`config.mk`:
```
export PLATFORM = ihp-sg13g2
export DESIGN_NAME = fetch_decode_latch
export DESIGN_NICKNAME = d
export VERILOG_FILES = /design/src/rtl/fetch_decode_latch.sv
export SDC_FILE = /design/constraint.sdc
export NUM_CORES = 1
export LEC_CHECK = 0
export BUFFER_PORTS_ARGS = -buffer_cell sg13g2_buf_2
export CAP_MARGIN = 10
export CORE_MARGIN = 20
export CORE_UTILIZATION = 48
export CTS_BUF_LIST = sg13g2_buf_8 sg13g2_buf_16
export DETAILED_ROUTE_END_ITERATION = 10
export PLACE_DENSITY = 0.75
export SLEW_MARGIN = 20
export SYNTH_ARGS = -nofsm -noshare
export SYNTH_HDL_FRONTEND = slang
export SYNTH_SLANG_ARGS = --single-unit
```
`constraint.sdc`:
```
create_clock -name clock -period 1.3 [get_ports clock]
set_input_delay 0 -clock clock [delete_from_list [all_inputs] [get_ports clock]]
set_output_delay 0 -clock clock [all_outputs]
set_load 0.02 [all_outputs]
```
`src/rtl/fetch_decode_latch.sv`:
```
// -----------------------------------------------------------------------------
// fetch_decode_latch
//
// Owns the fetch PC register and the F/D pipeline register. Each instruction
// word returned by the synchronous imem (1-cycle read latency) is paired with
// the PC that addressed it, then presented to decode as a valid-qualified word.
// A decode stall parks the word that is already in flight from imem in a skid
// register, so no word is lost. An execute redirect squashes everything in
// flight for SQUASH_CYCLES cycles of bubbles.
//
// Parameters:
//   RESET_PC       PC loaded while reset is asserted.
//   SQUASH_CYCLES  fd_valid=0 cycles forced after a redirect (legal 1..3).
//
// Ports:
//   clock            in   system clock, rising edge
//   reset            in   asynchronous, active-low
//   pc_next   [31:0] in   next PC from fetch stage (pc+1 or redirect target)
//   branched_jumped  in   execute redirect taken this cycle
//   stall            in   decode cannot accept fd_* this cycle
//   q_imem    [31:0] in   imem read data for the address presented last cycle
//   pc_fetch  [31:0] out  current fetch PC, feeds fetch-stage pc_in
//   fd_pc     [31:0] out  PC of the instruction held in F/D
//   fd_insn   [31:0] out  instruction held in F/D
//   fd_valid         out  F/D holds a real instruction (0 = bubble)
//   squashing        out  high while squashing after a redirect
//
// Optional feature, macro FD_PERF_COUNTERS_EN:
//   stall_count  [31:0] out  edges spent holding F/D for a stall (saturating)
//   squash_count [31:0] out  accepted redirects (saturating)
// -----------------------------------------------------------------------------
module fetch_decode_latch #(
   parameter logic [31:0] RESET_PC      = 32'd0,
   parameter int unsigned SQUASH_CYCLES = 2
) (
   input  logic        clock,
   input  logic        reset,
   input  logic [31:0] pc_next,
   input  logic        branched_jumped,
   input  logic        stall,
   input  logic [31:0] q_imem,
   output logic [31:0] pc_fetch,
   output logic [31:0] fd_pc,
   output logic [31:0] fd_insn,
   output logic        fd_valid,
   output logic        squashing
`ifdef FD_PERF_COUNTERS_EN
   ,
   output logic [31:0] stall_count,
   output logic [31:0] squash_count
`endif
);

   localparam logic [1:0] ST_RUN    = 2'd0;
   localparam logic [1:0] ST_STALL  = 2'd1;
   localparam logic [1:0] ST_SQUASH = 2'd2;

   // Count loaded on a redirect; zero means the bubbles are covered by the
   // pipeline drain alone and no SQUASH state is needed.
   localparam logic [1:0] SQ_INIT = 2'(SQUASH_CYCLES - 1);

   logic [1:0]  r_state;
   logic [1:0]  r_cnt;

   logic [31:0] r_pc_p0;

   logic [31:0] r_pend_pc_p1;
   logic        r_pend_vld_p1;
   logic [31:0] r_hold_insn_p1;
   logic        r_hold_vld_p1;

   logic [31:0] r_fd_pc_p2;
   logic [31:0] r_fd_insn_p2;
   logic        r_fd_vld_p2;

   logic        w_take_stall;
   logic        w_capture;

   // A stall is honoured only outside SQUASH and only when no redirect wins.
   assign w_take_stall = !branched_jumped && (r_state != ST_SQUASH) && stall;
   // The in-flight imem word is parked only on the edge that enters STALL;
   // while already stalled, q_imem carries a refetch of the frozen pc_fetch.
   assign w_capture    = w_take_stall && (r_state == ST_RUN);

   always_ff @(posedge clock or negedge reset) begin
      if (!reset) begin
         r_state       <= ST_RUN;
         r_cnt         <= 2'd0;
         r_pc_p0       <= RESET_PC;
         r_pend_pc_p1  <= 32'd0;
         r_pend_vld_p1 <= 1'b0;
         r_hold_vld_p1 <= 1'b0;
         r_fd_pc_p2    <= 32'd0;
         r_fd_insn_p2  <= 32'd0;
         r_fd_vld_p2   <= 1'b0;
      end else if (branched_jumped) begin
         // Redirect: everything fetched on the old path is discarded.
         r_pc_p0       <= pc_next;
         r_pend_pc_p1  <= r_pc_p0;
         r_pend_vld_p1 <= 1'b0;
         r_hold_vld_p1 <= 1'b0;
         r_fd_vld_p2   <= 1'b0;
         r_cnt         <= SQ_INIT;
         r_state       <= (SQ_INIT != 2'd0) ? ST_SQUASH : ST_RUN;
      end else if (r_state == ST_SQUASH) begin
         // Fetch runs down the target path while F/D is forced to bubbles.
         r_pc_p0       <= pc_next;
         r_pend_pc_p1  <= r_pc_p0;
         r_pend_vld_p1 <= 1'b1;
         r_fd_vld_p2   <= 1'b0;
         r_cnt         <= r_cnt - 2'd1;
         if (r_cnt <= 2'd1) begin
            r_state <= ST_RUN;
         end
      end else if (w_take_stall) begin
         // Freeze pc_fetch and F/D; the word arriving now moves to the skid.
         r_state <= ST_STALL;
         if (w_capture) begin
            r_hold_vld_p1 <= r_pend_vld_p1;
            r_pend_vld_p1 <= 1'b0;
         end
      end else begin
         // Normal advance (also the STALL release edge).
         r_state       <= ST_RUN;
         r_pc_p0       <= pc_next;
         // ---- stage p0 -> p1: address presented last edge pairs with q_imem
         r_pend_pc_p1  <= r_pc_p0;
         r_pend_vld_p1 <= 1'b1;
         r_hold_vld_p1 <= 1'b0;
         // ---- stage p1 -> p2: skid word has priority over the live imem word
         r_fd_pc_p2    <= r_pend_pc_p1;
         r_fd_insn_p2  <= r_hold_vld_p1 ? r_hold_insn_p1 : q_imem;
         r_fd_vld_p2   <= r_pend_vld_p1 | r_hold_vld_p1;
      end
   end

   // Skid data carries no reset: it is only read when r_hold_vld_p1 is set.
   always_ff @(posedge clock) begin
      if (w_capture) begin
         r_hold_insn_p1 <= q_imem;
      end
   end

   assign pc_fetch  = r_pc_p0;
   assign fd_pc     = r_fd_pc_p2;
   assign fd_insn   = r_fd_insn_p2;
   assign fd_valid  = r_fd_vld_p2;
   assign squashing = (r_state == ST_SQUASH);

`ifdef FD_PERF_COUNTERS_EN
   function automatic logic [31:0] sat_inc(input logic [31:0] v);
      return (v == 32'hFFFF_FFFF) ? v : v + 32'd1;
   endfunction

   logic [31:0] r_stall_cnt;
   logic [31:0] r_squash_cnt;

   always_ff @(posedge clock or negedge reset) begin
      if (!reset) begin
         r_stall_cnt  <= 32'd0;
         r_squash_cnt <= 32'd0;
      end else begin
         if (w_take_stall) begin
            r_stall_cnt <= sat_inc(r_stall_cnt);
         end
         if (branched_jumped) begin
            r_squash_cnt <= sat_inc(r_squash_cnt);
         end
      end
   end

   assign stall_count  = r_stall_cnt;
   assign squash_count = r_squash_cnt;
`endif

endmodule

```
## After elaboration in Yosys (flattened, before gate mapping)

Cells that the tools add are included.

- Bits in latches: 0
- Register bits after elaboration: 167
- Input port bits: 68
- Memories kept: 0
- Bits in writable memories: 0
- Output and inout bits: 98
- Memory bits (read-only): 0
- Logic and storage cells: 55

- Muxes and demuxes: 24
- Reduce and logical (&&, ||, !) cells: 8
- Multiply operators: 0
- Eq/ne operators: 7
- Bitwise operators: 4
- Order comparisons: 1
- Div/mod/pow operators: 0
- $add $sub $neg: 1
- Shift operators: 0

Operators by type and width:

| operator | number |
|---|---|
| $mux W32 | 7 |
| $mux W1 | 12 |
| $mux W2 | 5 |
| $ne A3 B2 Y1 const B | 2 |
| $ne A2 B2 Y1 const B | 2 |
| $ne A4 B3 Y1 const B | 1 |
| $logic_and A1 B1 Y1 | 3 |
| $ne A3 B3 Y1 const B | 1 |
| $not A1 Y1 | 3 |
| $reduce_and A3 Y1 | 1 |
| $eq A2 B2 Y1 const B | 1 |
| $le A2 B1 Y1 const B | 1 |
| $logic_not A2 Y1 | 1 |
| $reduce_and A2 Y1 | 1 |
| $reduce_bool A2 Y1 | 1 |
| $sub A2 B1 Y2 const B | 1 |
| $logic_not A1 Y1 | 1 |
| $or A1 B1 Y1 | 1 |

## Longest topological paths before layout

Gate-level depths: netlist of the first run.

- Depth after elaboration: 8
- Mapped depth: 7
- Gate-level depth less buffers: 4

## Worst setup path before layout of the first run

No wires, ideal clock.

- Path kind: register to register
- Start point: register r_state[0]
- End point: register r_fd_insn_p2[13], in the netlist fd_insn[13]
- Arrival: 0.853 ns
- Setup slack: 0.325 ns
- Path buffers: 3
- Data required time: 1.178 ns
- Clock period less this slack: 0.975 ns
- Stages on the path, launching flop included: 8
- Library setup time: 0.122 ns
- Cell sequence: dfrbpq_1 nand2b_2 inv_4 or3_1 buf_4 buf_16 buf_16 mux2_1

- Elaborated cells on any way between the ends: 7
- Classes of those cells: eq/ne (2); bitwise (2); reduce/logical (3)

RTL lines:

| item | line | text |
|---|---|---|
| from (decl) | 62 | `logic [1:0] r_state;` |
| from (signal assigned) | 104 | `r_state <= (SQ_INIT != 2'd0) ? ST_SQUASH : ST_RUN;` |
| $eq A2 B2 Y1 | - |  |
| named net squashing | 46 | `output logic squashing` |
| $not A1 Y1 (no line) | - |  |
| $reduce_and A3 Y1 (no line) | - |  |
| to (signal assigned) | 132 | `r_fd_insn_p2 <= r_hold_vld_p1 ? r_hold_insn_p1 : q_imem;` |
| to (decl) | 73 | `logic [31:0] r_fd_insn_p2;` |

The timed path passes the listed nets, and every way through them passes these cells.
A chain may end at the register's enable or synchronous reset.

## Final worst setup path of the first run

- Start point: register r_state[0]
- End point: register r_fd_insn_p2[15], in the netlist fd_insn[15]

- Longest elaborated chain between the ends: 5
- Elaborated cells on any way between the ends: 7
- Classes of those cells: eq/ne (2); bitwise (2); reduce/logical (3)

Ends and longest elaborated chain:

| item | line | text |
|---|---|---|
| $ne A2 B2 Y1 | 80 | `assign w_take_stall = !branched_jumped && (r_state != ST_SQUASH) && stall;` |
| $logic_and A1 B1 Y1 (2 in series) | 80 |  |
| $not A1 Y1 (no line) | - |  |
| $reduce_and A3 Y1 (no line) (*) | - |  |

Every way passes the cells marked *; elsewhere a longest branch is shown, timed or not.

==> results of run 1 <==
-- cell type report --
class | instances | share of cell area
flip-flops and latches | 167 | 0.486
clock inverters | 7 | 0.00226
inverters | 1 | 0.000646
clock buffers | 49 | 0.0893
tie cells | 32 | 0.0138
repair buffers | 295 | 0.189
multi-input cells | 213 | 0.220
-- cell families (layout without fill, tap and decap cells) --
| logic type | count (synthesis) | after routing |
|---|---|---|
| multiplexers | 192 | 192 |
| flip-flops | 167 | 167 |
| XOR/XNOR | 1 | 1 |
| AND/OR/NAND/NOR | 12 | 12 |
| other | 1 | 32 |
| AO/OA/AOI/OAI | 8 | 8 |
| buffers and inverters | 25 | 352 |
-- state kept, by name (all words and copies together), names as in the netlist --
name	cells
fd_valid	1
pc_fetch	32
fd_pc	32
r_pend_vld_p1	1
r_cnt	2
r_hold_insn_p1	32
r_state	2
r_hold_vld_p1	1
r_pend_pc_p1	32
fd_insn	32
-- power by group through the flow --
stage	Sequential (mW)	Clock [mW]	Combinational [mW]
after floorplan	8.61	0	0.707
after CTS	8.35	5.40	1.85
after global placement	8.37	0	1.68
after detailed placement	8.39	0	1.71
final	8.34	5.32	1.82
after global routing	8.42	5.63	1.96
-- routing by layer --
| layer | wire, um | part of all wire |
|---|---|---|
| Metal2 | 12300 | 0.54 |
| Metal4 | 31 | 0.0014 |
| Metal5 | 0 | 0 |
| Metal3 | 10500 | 0.46 |
-- through the flow --
step	total power, mW	util	cells	hold WS, ns
6_report	15.5	0.676	764	0.185
5_1_grt	16.0	0.676	764	0.163
4_1_cts	15.6	0.676	764	0.164
3_5_place_dp	10.1	0.570	640	0.176
3_3_place_gp	10.0	0.570	640	0.162
2_1_floorplan	9.32	-	437	0.0718
-- synth_stat cells (2+ instances only) --
cell type	count
sg13g2_a21oi_1	4
sg13g2_or3_1	2
sg13g2_nor2_1	2
sg13g2_buf_1	3
sg13g2_buf_4	4
sg13g2_mux2_1	192
sg13g2_buf_8	6
sg13g2_nand2b_1	2
sg13g2_o21ai_1	3
sg13g2_dfrbpq_1	167
sg13g2_buf_16	6
sg13g2_buf_2	5
-- cells in the final DEF (no fill, tap or decap), types with 2 or more instances in the layout --
| cell | n |
|---|---|
| sg13g2_mux2_1 | 192 |
| sg13g2_buf_2 | 180 |
| sg13g2_dfrbpq_1 | 167 |
| sg13g2_dlygate4sd3_1 | 68 |
| sg13g2_buf_1 | 41 |
| sg13g2_buf_8 | 39 |
| sg13g2_tiehi | 32 |
| sg13g2_buf_16 | 16 |
| sg13g2_inv_1 | 7 |
| sg13g2_a21oi_1 | 4 |
| sg13g2_o21ai_1 | 3 |
| sg13g2_nand2b_1 | 2 |
| sg13g2_or3_1 | 2 |
| sg13g2_nor2_1 | 2 |
-- tightest hold or removal path: cells and delay by family --
kind     cells  cell delay [ns]
buf+inv      2             0.41
mux          1             0.08
-- final timing paths --
path	startpoint	endpoint	slack (ns)
setup / recovery	r_state[0]	fd_insn[15]	0.07
hold / removal	pc_next[16]	pc_fetch[16]	0.18
setup reg to reg	r_state[0]	fd_insn[15]	0.07
hold reg to reg	r_pend_vld_p1	r_hold_vld_p1	0.31
max in group asynchronous	reset	fd_insn[9]	0.55
min in group asynchronous	reset	fd_insn[31]	0.38
-- timing repair --
item	4_1_cts	5_1_grt
endpoints found under the hold margin	104	0
endpoints found under the setup margin	0	3
setup buffers	0	0
resized for setup	0	1
hold buffers	68	0
==> impl.org, run 1 <==
** Status
- Status :: finished with violations
- Violations in the final reports :: fanout limit

** Worst setup path
- The signal on the critical path passes through nand2b_2, inv_4, or3_1, buf_1, buf_2, mux2_1.
- Worst path top cell family by delay :: buffers and inverters
- Among all stages on the critical path, the largest delay is contributed by sg13g2_dfrbpq_1.
- Slowest stage delay, CP :: 0.20 ns
- Data on the critical path is required at its endpoint by 1.55 ns.
- Setup crit end kind :: register
- The critical path in this run is classified as reg -> reg.
- Counting buffers and inverters, the worst setup path is 6 cells deep.
- CP Launch Type :: register
- Crit path buffers/inverters :: 3
- Worst Reg2Reg Path Length in Cells :: 6
- Along the worst path, the maximum fanout reaches 8.
- At the worst endpoint, the arrival time is 1.48 ns.

** CTS
- Clock buffer depth :: 3
- In this run, CTS created clock tree buffers numbering 49.
- At the later pin of the worst-skew pair, clock insertion delay measures 0.37 ns.
- TritonCTS sink count :: 167
- Clock tree from TritonCTS :: done
- Clock transition at the registers of the reported paths :: 0.03 ns
- The H-tree generated during clock tree synthesis spans 5 levels.
- The tree is rooted in a sg13g2_buf_8.

** Detailed routing
- The first detailed-routing pass took 4 iterations.
- Across all layers, the routed design uses 4,155 vias.
- Routed wire length :: 22.9 mm
- Total DRC errors in the routed layout :: 0
- ANT nets after route :: 0
- Vias per cell :: 5.44
- Dividing the detail-routed wire length by the instance count gives 29.9 um.
- The detailed router finished its first iteration with 162 violations.

** Global routing
- Global-route wire length before repair :: 34.9 mm
- Gr usage total :: 0.0765
- Via count of the first global-routing pass :: 4,837
- Initial antenna violation count :: 0
- For this run, global-route usage on Metal4 was measured as 0.
- Global routing finished with a remaining overflow of 0.
- GRT Metal3 Usage :: 0.127
- For this run, global-route usage on Metal2 was measured as 0.185.
- Entering global routing, the biggest net connects 17 pins.
- The layer flagged by global routing as most heavily used is Metal2.

** Power
- The internal portion of the total power is 12.7 mW.
- Comb pwr share :: 0.118
- Part of the total power dissipated in the clock network :: 0.344
- Of the total power, the share spent switching nets is 0.182.
- For this design the static power due to leakage is 675 nW.
- Maximum vdd ir drop :: 7.11 mV
- For this design the ratio of total power to cell area is 919 nW/um^2.
- The analysis attributes to net switching a power of 2.81 mW.
- The share of total power dissipated in sequential elements is 0.538.

** Timing
- Slew of the pin with the lowest slew margin :: 0.259 ns
- Fin crit period :: 1.23 ns
- The final number of hold-violating endpoints is 0.
- In this run the tightest slew margin relative to its limit is 0.897.
- RSZ-0062 raised after global routing :: no
- Derived from the worst setup path, the maximum achievable clock frequency is 812 MHz.
- For the final database, setup skew stands at 0.00565 ns.
- Fin worst setup slack :: 0.0692 ns
- Setup violations remaining at the end of the flow were counted as 0.
- Final clock period utilization by the worst path :: 0.947
- Number of pins with negative max-slew slack in the final report :: 0
- The max-fanout violation count is 1.
- Adding up every negative setup slack in the final design gives 0 ns.

** Synthesis
- After synthesis, the share of cell area in mux cells is 0.280.
- The post-synthesis compound-gate area fraction is 0.00613.
- Largest family of logic cells by synthesized area :: multiplexers
- Top-area cell type share of the netlist area :: 0.658
- Synthesized area per cell :: 30.6 um^2
- Of the total synthesized cell area, the portion taken by AND, OR, NAND and NOR gates is 0.0102.
- For this run, the register share of the synthesized area comes to 0.658.
- Among all flip-flop cells after synthesis, the most frequent one is sg13g2_dfrbpq_1.
- Yosys synthesis warning count :: 1
- Post-synth cell types :: 22
- The cell count after synthesis came out at 406.
- Post-synthesis instance area :: 12,400 um^2
- Summed over all instances, the cell type with the most area after synthesis is sg13g2_dfrbpq_1.
- Number of flip-flops and latches in the synthesized netlist :: 167
- Top cells by area in the synthesized netlist :: sg13g2_dfrbpq_1, sg13g2_mux2_1, sg13g2_buf_16, sg13g2_buf_8, sg13g2_buf_4
- Of the total synthesized cell area, the portion taken by XOR and XNOR cells is 0.00117.

** Final layout
- Summing all multi-input logic gate instances after layout gives 3700 um^2.
- The sequential cells in the finished layout cover a total of 8180 um^2.
- Net count of the finished layout :: 827
- Fill cells in the final layout number 1,032.
- After routing the design area is 16,900 um^2.
- Synthesis-to-layout area growth :: 35.5%
- In the final layout, the share of cells above drive strength 1 is 0.313.
- Antenna diodes :: 0

** Place
- Detailed placement finished with a half-perimeter wire length of 16.6 mm.
- Routability-driven placement finished with a final weighted congestion of 0.577.
- Before CTS, the worst setup slack after placement is 0.0948 ns.
- Cell Area, Placed :: 14,200 um^2
- Port buffering added 165 buffers.

** Die
- Initial Util :: 0.499
- Core Box Area :: 24,900 um^2
- During tapcell insertion the tool placed 0 well taps.
- The initialized floorplan defines 41 standard-cell rows.
- Overall die width :: 201 um
- Floorplan die area :: 40,400 um^2
- In this run the vertical extent of the chip is 201 um.
- 166 I/O pins were placed.

** Worst hold path
- HP Class :: in -> reg
- WHS Path Cells :: 3

** Job
- Max_cap viols :: 0
Power figures use the tool's default switching activity.
==> inputs of run 2 (changes only) <==
--- a/config.mk
+++ b/config.mk
@@ -10,8 +10,9 @@
 export CORE_MARGIN = 20
 export CORE_UTILIZATION = 48
 export CTS_BUF_LIST = sg13g2_buf_8 sg13g2_buf_16
+export CTS_CLUSTER_DIAMETER = 120
 export DETAILED_ROUTE_END_ITERATION = 10
-export PLACE_DENSITY = 0.75
+export PLACE_DENSITY = 0.83
 export SLEW_MARGIN = 20
 export SYNTH_ARGS = -nofsm -noshare
 export SYNTH_HDL_FRONTEND = slang
==> constraint.sdc (replaced) <==
create_clock -name clock -period 1.3 [get_ports clock]
set_input_delay 0 -clock clock [delete_from_list [all_inputs] [get_ports clock]]
set_output_delay 0 -clock clock [all_outputs]
set_load 0.05 [all_outputs]
==> run 2 against run 1 <==
Effect of this change:
- the run still ends with fanout limit unresolved
- via count grew 2.0%
- sequential cell count is the same
- sequential power is essentially flat
- maximum frequency grew 4.9%
- die area is the same
- largest power group unchanged
- register-to-register slack gained 0.06 ns
- first-iteration DRC count grew 9.9%
- critical path type unchanged
- hold slack lost 0.16 ns
==> impl.org, run 2 (synthesized netlist as in run 1, its figures left out) <==
** Status
- Status :: finished with violations
- The checks that failed: fanout limit.

** Detailed routing
- After detailed routing, the number of remaining DRC violations is 0.
- Routed wire length :: 23.5 mm
- The pre-antenna-repair detailed-routing pass consisted of 4 iterations.
- After detailed routing, the number of vias per cell comes to 5.60.
- DRC marker count from the first detailed-route iteration :: 178
- Dividing the detail-routed wire length by the instance count gives 31.1 um.
- Routed via count :: 4,238
- ANT nets after route :: 0

** Global routing
- Across every metal layer, demand over resource in global routing totals 0.0782.
- Routing usage on Metal4 :: 0
- For this run, global-route usage on Metal2 was measured as 0.196.
- Routing layer with the top usage in global route :: Metal2
- Initial antenna violation count :: 0
- GRT Residual Overflow :: 0
- Global-route wire length before repair :: 35.5 mm
- The via count of the first global-routing pass came to 4,842.
- Largest net degree at the start of global routing :: 17
- For this run, global-route usage on Metal3 was measured as 0.124.

** Timing
- Based on the critical path, the design can be clocked at up to 852 MHz.
- The max-fanout violation count was 1.
- Number of pins with negative max-slew slack in the final report :: 0
- Final hold violation count :: 0
- Fin worst setup slack :: 0.127 ns
- Slew margin rel. :: 0.903
- Of the available clock period, the critical path in the final layout requires 0.903.
- For the finished layout, the period the worst path requires is 1.17 ns.
- Slew of the pin with the lowest slew margin :: 0.243 ns
- Number of endpoints failing setup at the final stage :: 0
- Total negative setup slack :: 0 ns
- Setup repair after global routing left no endpoint under its margin.
- Final setup skew :: 0.00520 ns

** Die
- During I/O placement, the number of pins put on the boundary was 166.
- The floorplan step set the die width to 201 um.
- # rows :: 41
- The die covers 40,400 um^2.
- The core region is 24,900 um^2.
- The design received a total of 0 well taps at floorplan.
- Initial Util :: 0.499
- Vertical die dimension :: 201 um

** Place
- Worst setup slack before clock tree synthesis :: 0.0786 ns
- Half-perimeter wire length after placement :: 17.0 mm
- PortBufs :: 165
- Routability-driven placement finished with a final weighted congestion of 0.582.

** Worst setup path
- Critical Path AT :: 1.42 ns
- The critical path in this run is classified as reg -> reg.
- CP Launch Type :: register
- Setup crit end kind :: register
- STA puts the critical path data required time at 1.54 ns.
- CP Max Fanout :: 7

** CTS
- CTS root buffer :: sg13g2_buf_8
- Number of CTS-inserted buffers :: 49
- Clock transition at the registers of the reported paths :: 0.03 ns
- TritonCTS built the clock tree.
- For this design, the sink count on the clock tree is 167.
- Clock latency at the later pin of the worst-skew pair :: 0.37 ns
- CTS H-tree lvls :: 5
- The clock passes through at most 3 buffers.
- Setup repair bufs after CTS :: 0

** Final layout
- Fill cells in the final layout number 1,047.
- 0 antenna diodes ended up in the layout.
- From synthesis to final layout, the design area changed by 34.6%.
- Net count of the finished layout :: 820
- Most frequent cells in the layout :: sg13g2_mux2_1, sg13g2_buf_2, sg13g2_dfrbpq_1, sg13g2_dlygate4sd3_1, sg13g2_buf_1
- Leaving out fill and tap cells, the most frequent cell in the layout is sg13g2_mux2_1.
- Ratio of cells with drive above 1 in the final layout :: 0.314

** Job
- Max_cap viols :: 0

** Power
- Maximum vdd ir drop :: 8.50 mV
- Design Power :: 16.1 mW
- In this run the static leakage power is 678 nW.
- Dividing total power by cell area gives a power density of 961 nW/um^2.

** Worst hold path
- The path class of the tightest hold or removal check is in -> async.
run 2: cell count changes in the layout (fill, tap and decap cells not counted), sizes merged:
cell,before,now
buf,276,270
dlygate4sd3,68,67
run 2: stage by stage:
stage / util / hold WS, ns / cells / area (um^2)
5_1_grt: 0.672 / 0.0225 / 757 / 16700
3_3_place_gp: 0.566 / 0.162 / 634 / 14100
2_1_floorplan: - / 0.0718 / 437 / 12700
4_1_cts: 0.672 / 0.0204 / 757 / 16700
6_report: 0.672 / 0.0226 / 757 / 16700
3_5_place_dp: 0.566 / 0.177 / 634 / 14100
run 2: critical path: stages, from the launching register on:
cell and delay [ns]:
sg13g2_dfrbpq_1 0.20, sg13g2_nand2b_2 0.15, sg13g2_inv_4 0.06, sg13g2_or3_1 0.11, sg13g2_buf_2 0.13, sg13g2_buf_1 0.18, sg13g2_mux2_1 0.21
run 2: area by class of cell:
cell class / count / area [um^2] / area share
Inverter: 1 / 10.9 / 0.000650
Multi-Input combinational cell: 213 / 3700 / 0.221
Clock buffer: 49 / 1500 / 0.0898
Sequential cell: 167 / 8180 / 0.489
Timing Repair Buffer: 288 / 3070 / 0.184
Tie cell: 32 / 232 / 0.0139
Clock inverter: 7 / 38.1 / 0.00228
run 2: path summary, 6_finish.rpt:
path | startpoint | endpoint | slack (ns) | cells past startpoint
hold / removal | reset | pc_fetch[30] | 0.02 | 2
min in group clock | pc_next[31] | pc_fetch[31] | 0.19 | 3
setup reg to reg | r_state[0] | fd_insn[6] | 0.13 | 6
hold reg to reg | fd_pc[27] | fd_pc[27] | 0.31 | 1
max in group asynchronous | reset | fd_pc[14] | 0.87 | 3
setup / recovery | r_state[0] | fd_insn[6] | 0.13 | 6
run 2: layer usage:
layer   up-vias  routed length (um)
Metal1     2257                   -
Metal5        -                   0
Metal4        0                  41
Metal2     1964               13000
Metal3       17               10500
run 2: what timing repair did:
item / CTS / global route
hold endpoints to repair: 102 / 0
hold buffers: 67 / 0
resized for setup: 0 / 1
setup endpoints to repair: 0 / 1
run 2: report_power, final:
| group | internal, mW | switching (mW) |
|---|---|---|
| logic | 1.00 | 1.44 |
| clock network | 3.66 | 1.63 |
| registers | 8.00 | 0.348 |
| total | 12.7 | 3.42 |
